===== src/rtl/key_disp_pkg.sv =====
// Shared types and defaults for the key-code display feeder: FSM states,
// display geometry and the key-byte framing check.
package key_disp_pkg;

  typedef enum logic [1:0] {
    IDLE = 2'd0,
    REQ  = 2'd1,
    CAP  = 2'd2
  } state_t;

  localparam int         DIGITS_DEF     = 6;
  localparam logic [3:0] BLANK_CODE_DEF = 4'hF;

  // A key byte is framed as the same nibble sent twice.
  function automatic logic is_valid_key_byte(input logic [7:0] key_byte);
    return key_byte[7:4] == key_byte[3:0];
  endfunction

endpackage


===== src/rtl/pop_pacer.sv =====
// Saturating interval counter: ready goes high POP_INTERVAL-1 cycles after
// restart (or reset) drops and stays high until the next restart.
module pop_pacer #(
  parameter int POP_INTERVAL = 25_000_000
) (
  input  logic sys_clk,
  input  logic sys_rst,
  input  logic restart,
  output logic ready
);

  localparam int            CW   = (POP_INTERVAL > 2) ? $clog2(POP_INTERVAL) : 2;
  localparam logic [CW-1:0] LAST = CW'(POP_INTERVAL - 1);

  logic [CW-1:0] r_cnt;

  always_ff @(posedge sys_clk) begin
    if (sys_rst || restart) begin
      r_cnt <= '0;
    end else if (r_cnt != LAST) begin
      r_cnt <= r_cnt + 1'b1;
    end
  end

  assign ready = (r_cnt == LAST);

endmodule


===== src/rtl/key_disp_feeder.sv =====
// Paced reader for the key-code FIFO: pops one byte per interval, validates
// it and shifts its key nibble into a blank-filled digit history.
module key_disp_feeder
  import key_disp_pkg::*;
#(
  parameter int         POP_INTERVAL = 25_000_000,
  parameter int         DIGITS       = DIGITS_DEF,
  parameter logic [3:0] BLANK_CODE   = BLANK_CODE_DEF,
  localparam int        CNT_W        = $clog2(DIGITS + 1)
) (
  input  logic                sys_clk,
  input  logic                sys_rst,
  input  logic                fifo_empty,
  input  logic [7:0]          fifo_q,
  output logic                fifo_rdreq,
  input  logic                clear,
  input  logic                hold,
  output logic [4*DIGITS-1:0] disp_data,
  output logic [CNT_W-1:0]    digit_cnt,
  output logic                new_flag,
  output logic                frame_err
);

  state_t              r_state;
  state_t              w_state_next;
  logic                w_pop;
  logic                w_ready;
  logic                w_restart;
  logic                w_in_cap;
  logic                w_byte_ok;
  logic                w_shift;
  logic                w_bad;
  logic                r_rdreq;
  logic                r_new;
  logic                r_err;
  logic [CNT_W-1:0]    r_cnt;
  logic [4*DIGITS-1:0] w_hist;

  pop_pacer #(
    .POP_INTERVAL(POP_INTERVAL)
  ) u_pacer (
    .sys_clk (sys_clk),
    .sys_rst (sys_rst),
    .restart (w_restart),
    .ready   (w_ready)
  );

  always_ff @(posedge sys_clk) begin
    if (sys_rst) begin
      r_state <= IDLE;
    end else begin
      r_state <= w_state_next;
    end
  end

  // Once REQ is entered the read always completes, keeping the FIFO pointer honest.
  always_comb begin
    w_state_next = r_state;
    w_pop        = 1'b0;
    unique case (r_state)
      IDLE: begin
        if (w_ready && !fifo_empty && !hold) begin
          w_state_next = REQ;
          w_pop        = 1'b1;
        end
      end
      REQ:     w_state_next = CAP;
      CAP:     w_state_next = IDLE;
      default: w_state_next = IDLE;
    endcase
  end

  assign w_restart = (r_state == REQ);
  assign w_in_cap  = (r_state == CAP);
  assign w_byte_ok = is_valid_key_byte(fifo_q);
  assign w_shift   = w_in_cap && w_byte_ok && !clear;
  assign w_bad     = w_in_cap && !w_byte_ok && !clear;

  always_ff @(posedge sys_clk) begin
    if (sys_rst) begin
      r_rdreq <= 1'b0;
      r_new   <= 1'b0;
      r_err   <= 1'b0;
      r_cnt   <= '0;
    end else begin
      r_rdreq <= w_pop;
      r_new   <= w_shift;
      if (clear) begin
        r_cnt <= '0;
        r_err <= 1'b0;
      end else begin
        if (w_shift && (r_cnt != CNT_W'(DIGITS))) begin
          r_cnt <= r_cnt + 1'b1;
        end
        if (w_bad) begin
          r_err <= 1'b1;
        end
      end
    end
  end

  // Digit 0 is the newest; each slot takes its younger neighbour on a shift.
  for (genvar gi = 0; gi < DIGITS; gi++) begin : g_digit
    logic [3:0] r_digit;
    logic [3:0] w_src;

    if (gi == 0) begin : g_head
      assign w_src = fifo_q[3:0];
    end else begin : g_tail
      assign w_src = w_hist[4*(gi-1) +: 4];
    end

    always_ff @(posedge sys_clk) begin
      if (sys_rst || clear) begin
        r_digit <= BLANK_CODE;
      end else if (w_shift) begin
        r_digit <= w_src;
      end
    end

    assign w_hist[4*gi +: 4] = r_digit;
  end

  assign fifo_rdreq = r_rdreq;
  assign disp_data  = w_hist;
  assign digit_cnt  = r_cnt;
  assign new_flag   = r_new;
  assign frame_err  = r_err;

endmodule


===== config.mk =====
export PLATFORM = asap7
export DESIGN_NAME = key_disp_feeder
export DESIGN_NICKNAME = d
export VERILOG_FILES = /design/src/rtl/key_disp_pkg.sv /design/src/rtl/pop_pacer.sv /design/src/rtl/key_disp_feeder.sv
export SDC_FILE = /design/constraint.sdc
export NUM_CORES = 1
export LEC_CHECK = 0
export ABC_AREA = 1
export BUFFER_PORTS_ARGS = -buffer_cell BUFx2_ASAP7_75t_R
export CORE_ASPECT_RATIO = 1.25
export CORE_MARGIN = 0.5
export CORE_UTILIZATION = 50
export CORNER = WC
export DETAILED_ROUTE_END_ITERATION = 16
export MAX_ROUTING_LAYER = M5
export PLACE_DENSITY = 0.72
export SYNTH_ARGS = -nofsm -noshare
export SYNTH_HDL_FRONTEND = slang
export SYNTH_SLANG_ARGS = --single-unit

===== constraint.sdc =====
# times in ps, capacitances in fF
create_clock -name sys_clk -period 410 [get_ports sys_clk]
set_input_delay 0 -clock sys_clk [delete_from_list [all_inputs] [get_ports sys_clk]]
set_output_delay 0 -clock sys_clk [all_outputs]
set_load 2 [all_outputs]

==> results of run 1 <==
## per-stage QoR
step	hold slack (ps)	utilization (%)	instances
global placement	33.5	56.8	459
global route	7.90	60.4	496
finish	18.2	60.4	496
detailed placement	34.0	56.8	459
floorplan	-4.65	-	345
CTS	14.2	60.4	496
## layout by cell type (no fill, tap or decap), types with 2 or more instances in the layout
cell type	count
INVx1	59
AO21x1	9
OAI21x1	10
NOR2x1	30
AND4x1	4
AND3x1	15
OA21x2	28
DFFHQNx1	57
AOI21x1	19
NAND2x2	2
NOR2x2	4
AND2x4	2
BUFx4f	2
AND2x2	7
NAND3x1	9
BUFx10	2
NAND2x1	57
NOR3x1	3
BUFx2	77
XOR2x2	9
XNOR2x2	7
## power by group through the flow
| stage | registers, mW | logic [mW] | clock network, mW |
|---|---|---|---|
| after detailed placement | 0.136 | 0.0146 | 0 |
| after global routing | 0.130 | 0.0178 | 0.0943 |
| after floorplan | 0.136 | 0.0108 | 0 |
| after global placement | 0.136 | 0.0144 | 0 |
| final | 0.130 | 0.0170 | 0.0881 |
| after CTS | 0.130 | 0.0171 | 0.0894 |
## kinds of logic (layout without fill, tap and decap cells)
| kind of cell | after synthesis | in the layout | synth area share (%) |
|---|---|---|---|
| xor gates and xnor gates | 16 | 16 | 5.94 |
| AOI/OAI and AO/OA | 67 | 67 | 16.7 |
| and+or+nand+nor | 135 | 135 | 30.6 |
| buffers and inverters | 70 | 145 | 8.30 |
| DFF | 57 | 57 | 38.5 |
## critical path, stage by stage, from the launching register on
cell and delay (ps):
DFFHQNx1 103, NOR2x1 42, NAND2x1 39, NOR2x2 40, AND2x4 58, NAND2x1 37, NAND2x1 22, AOI21x1 21
## sequential cells by signal, summed over array words and instances (netlist names)
| name | flops |
|---|---|
| fifo_rdreq | 1 |
| r_state | 2 |
| u_pacer.r_cnt | 25 |
| new_flag | 1 |
| g_digit.r_digit | 24 |
| frame_err | 1 |
| digit_cnt | 3 |
## final cells by class
type,count,area [sq um],share of cell area (%)
Timing Repair Buffer,70,5.23,10.2
Clock inverter,1,0.0729,0.142
Multi-Input combinational cell,218,23.0,45.0
Tap cell,76,2.22,4.33
Clock buffer,14,1.37,2.68
Sequential cell,57,16.6,32.5
Inverter,60,2.64,5.16
## layer usage
metal / part of all wire (%) / GRT usage [%] / vias to the layer above
M7: 0 / - / -
M6: 0 / - / 0
M5: 3.3 / 4.00 / 0
M4: 6.0 / 2.24 / 31
M3: 54 / 18.5 / 94
M2: 37 / 16.2 / 1540
M1: - / - / 1216
## final timing paths
path | startpoint | cells past startpoint | to | slack [ps]
worst min register to register | g_digit[0].r_digit[1]$_SDFFE_PP1P_ | 1 | g_digit[0].r_digit[1]$_SDFFE_PP1P_ | 75
worst max register to register | u_pacer.r_cnt[4]$_SDFFE_PP0P_ | 7 | u_pacer.r_cnt[17]$_SDFFE_PP0P_ | 25
worst min-delay path | fifo_q[1] | 6 | g_digit[0].r_digit[1]$_SDFFE_PP1P_ | 18
worst max-delay path | u_pacer.r_cnt[4]$_SDFFE_PP0P_ | 7 | u_pacer.r_cnt[17]$_SDFFE_PP0P_ | 25
==> impl_metrics.json, run 1 <==
{
  "numCtsBuffers": 9,
  "cts_max_path_buffers": 2,
  "first_global_vias": 2718,
  "htree_num_levels": 3,
  "path_clk_slew_ps": 47,
  "hold_viol": 0,
  "synthesis.instances": 345,
  "nFillCells": 471,
  "wirelength_microns": 672,
  "yosys_warnings": 1,
  "gr-total-overflow": 0,
  "placed_cell_area_sq_um": 48.1,
  "p_int_mw": 0.180,
  "grt_pass1_wl_microns": 1130,
  "grt_max_degree": 33,
  "worstPathRequired_ps": 478,
  "wl_m2_microns": 247,
  "postCtsSetupBuffers": 0,
  "cp_data_arrival_time_ps": 454,
  "synth_commonest_cells": "INVx1 (59), DFFHQNx1 (57), NAND2x1 (57)",
  "cap_violations": 0,
  "synthTopCellsByArea": "DFFHQNx1 (38%), NAND2x1 (12%), OA21x2 (6.6%), NOR2x1 (6.1%), INVx1 (6.0%)",
  "max_freq_mhz": 2600,
  "worstMarginPinSlew_ps": 126,
  "critPathCaptureType": "flop",
  "power.density_mw_per_mm2": 4600,
  "n_antenna_cell": 0,
  "nets": 429,
  "irDropWorstVdd_mv": 1.30,
  "cts_resized": 0,
  "min_path_type": "input port to flop",
  "setup_tns_ps": 0,
  "slew_violations": 0,
  "path_class": "flop to flop",
  "syn_avg_cell_area_sq_um": 0.125,
  "seqPwrFrac_pct": 55.3,
  "outcome": "complete, no violations",
  "pwr-share-clk_pct": 37.4,
  "fp.dieW_microns": 9.32,
  "dieArea_sq_um": 106,
  "setup_viol": 0,
  "p_leak_nw": 629,
  "period_needed_ps": 385,
  "ys.flop_type": "DFFHQNx1",
  "slew_headroom_pct": 60.5,
  "pre_cts_ws_ps": 32.9,
  "ys_async_sr_fraction_pct": 0,
  "drtAntennaViolNets": 0,
  "ys_ff_latch": 57,
  "synth.top_cell.area_share_pct": 38.5,
  "gp_congestion": 0.518,
  "combinationalPowerShare_pct": 7.2,
  "drt_pass1_iterations": 4,
  "dp_hpwl_microns": 507,
  "ios": 43,
  "vias_per_cell": 5.81,
  "cts_tree": "done",
  "die_y_microns": 11.4,
  "core-area_sq_um": 84.8,
  "core.rowCount": 38,
  "stdcell_area_sq_um": 51.2,
  "portBuffers": 42,
  "clock_sinks": 57,
  "synth_area_leader_cell": "DFFHQNx1",
  "route.m3.wl_microns": 361,
  "initial_core_util_pct": 51.0,
  "wl_per_cell_microns": 1.35,
  "drc_errors": 0,
  "cts_hold_buf": 22,
  "drtIter0Drc": 57,
  "grt.total_usage_pct": 10.9,
  "total_power_mw": 0.235,
  "startpoint_type": "flop",
  "routed-wl-m4_microns": 40,
  "p_sw_mw": 0.0543,
  "ys_types": 25,
  "synth_area_sq_um": 43.2,
  "switching_share_pct": 23.1,
  "vias": 2881,
  "yosysSeqAreaShare_pct": 38.5,
  "layout-drive-gt1-share_pct": 34.5,
  "syn_nets": 358,
  "rsz0062_at_grt": "false",
  "area_growth_pct": 18.4,
  "cts_root_buf": "BUFx2",
  "clk_latency_ps": 92,
  "fin_skew_ps": 9.09,
  "yosysMostFrequentCell": "INVx1",
  "period_share_pct": 94.0,
  "finalWorstSetupSlack_ps": 24.7,
  "cp_max_fo": 11
}
No activity file was read; power rests on OpenSTA's default activity.
==> run 2, diff against run 1 <==
RECOVER_POWER = 100   (was unset)
SLEW_MARGIN = 20   (was unset)
==> impl_metrics.json, run 2 (synthesized netlist as in run 1, its figures left out) <==
{
  "cp_data_arrival_time_ps": 459,
  "setup_tns_ps": 0,
  "worstPathRequired_ps": 479,
  "worstReg2RegStart": "u_pacer.r_cnt[4]$_SDFFE_PP0P_",
  "core-area_sq_um": 84.8,
  "clock_sinks": 57,
  "cp_max_fo": 11,
  "core.rowCount": 38,
  "gr-total-overflow": 0,
  "htree_num_levels": 3,
  "vias_per_cell": 5.83,
  "outcome": "complete, no violations",
  "mostFrequentLayoutCell": "BUFx2",
  "drtIter0Drc": 66,
  "nets": 429,
  "cap_violations": 0,
  "drc_errors": 0,
  "irDropWorstVdd_mv": 1.30,
  "clk_latency_ps": 92,
  "path_class": "flop to flop",
  "cts_max_path_buffers": 2,
  "drt_pass1_iterations": 4,
  "reg2reg_slack_ps": 20,
  "area_growth_pct": 18.2,
  "n_antenna_cell": 0,
  "reg2reg_to": "u_pacer.r_cnt[20]$_SDFFE_PP0P_",
  "worstHoldStart": "fifo_q[1]",
  "setup_viol": 0,
  "min_path_type": "input port to flop",
  "gp_congestion": 0.518,
  "max_freq_mhz": 2570,
  "fin_skew_ps": 9.06,
  "slew_headroom_pct": 55.3,
  "rsz0062_at_grt": "false",
  "ios": 43,
  "grt_max_degree": 33,
  "drtAntennaViolNets": 0,
  "postCtsSetupBuffers": 0,
  "layout_common_cells": "BUFx2 (77), INVx1 (59), NAND2x1 (58)",
  "period_share_pct": 95.0,
  "pre_cts_ws_ps": 32.9,
  "worstMarginPinSlew_ps": 143,
  "wirelength_microns": 673,
  "holdWs_ps": 18.3,
  "slew_violations": 0,
  "grt.total_usage_pct": 10.9,
  "cts_tree": "done",
  "die_y_microns": 11.4,
  "grt_pass1_wl_microns": 1130,
  "wl_per_cell_microns": 1.36,
  "portBuffers": 42,
  "dp_hpwl_microns": 507,
  "reg2reg_depth": 7,
  "dp_cells": 459,
  "first_global_vias": 2718,
  "layout-drive-gt1-share_pct": 34.3,
  "finalWorstSetupSlack_ps": 20.5,
  "path_clk_slew_ps": 47,
  "dieArea_sq_um": 106,
  "stdcell_area_sq_um": 51.1,
  "p_leak_nw": 626,
  "placed_cell_area_sq_um": 48.1,
  "top_register": "u_pacer.r_cnt",
  "cts_root_buf": "BUFx2",
  "startpoint_type": "flop",
  "min_path_cells": 6,
  "initial_core_util_pct": 51.0,
  "largest_reg_flops": 25,
  "stdcell_count": 496,
  "vias": 2890,
  "holdPathEnd": "g_digit[0].r_digit[1]$_SDFFE_PP1P_",
  "hold_viol": 0,
  "fp.dieW_microns": 9.32,
  "period_needed_ps": 390,
  "critPathCaptureType": "flop",
  "numCtsBuffers": 9,
  "power.density_mw_per_mm2": 4610
}
==> run 2: changes by cell type in the layout (fill, tap and decap cells not counted) <==
cell,delta
BUFx3,+1
BUFx5,-1
NAND2x2,-1
NAND2x1,+1
==> run 2: worst max path at each step <==
stage	from	endpoint	slack [ps]
after CTS	u_pacer.r_cnt[4]$_SDFFE_PP0P_	u_pacer.r_cnt[17]$_SDFFE_PP0P_	23
after global routing	r_state[0]$_SDFFE_PP0P_	g_digit[0].r_digit[0]$_SDFFE_PP1P_	7
final	u_pacer.r_cnt[4]$_SDFFE_PP0P_	u_pacer.r_cnt[20]$_SDFFE_PP0P_	20
after floorplan	u_pacer.r_cnt[0]$_SDFFE_PP0P_	u_pacer.r_cnt[20]$_SDFFE_PP0P_	38
after global placement	u_pacer.r_cnt[1]$_SDFFE_PP0P_	u_pacer.r_cnt[17]$_SDFFE_PP0P_	42
after detailed placement	u_pacer.r_cnt[2]$_SDFFE_PP0P_	u_pacer.r_cnt[17]$_SDFFE_PP0P_	33
==> run 2: worst max-delay path: stages, from the launching register on <==
cell	delay, ps
DFFHQNx1	103
NOR2x1	42
NAND2x1	39
NOR2x2	40
AND2x4	56
NAND2x1	39
OAI21x1	28
NOR2x2	18
==> run 2: metrics by stage <==
step	total power [mW]	util (%)
final	0.235	60.3
after global routing	0.242	60.3
after floorplan	0.147	-
after CTS	0.237	60.4
after detailed placement	0.150	56.8
after global placement	0.150	56.8
==> run 2: repair_timing <==
action | CTS | global route
resized for setup | 0 | 0
hold buffers | 22 | 0
setup endpoints to repair | 0 | 0
endpoints found under the hold margin | 11 | 0
==> run 2: cell type report <==
cell class	instances	area, sq um
flip-flops and latches	57	16.6
multi-input cells	218	22.9
fillers	473	33.7
well taps	76	2.22
inverters	60	2.64
repair buffers	70	5.21
clock inverters	1	0.0729
clock buffers	14	1.37
==> run 2: layer usage <==
layer	wire [microns]	global-route usage [%]
M7	0	-
M6	0	-
M5	22	4.00
M4	40	2.24
M3	361	18.5
M2	248	16.2
==> run 2: power breakdown <==
group | switching [mW] | total, mW | internal [mW]
clock network | 0.0456 | 0.0882 | 0.0426
registers | 0.000752 | 0.130 | 0.129
logic | 0.00809 | 0.0170 | 0.00850
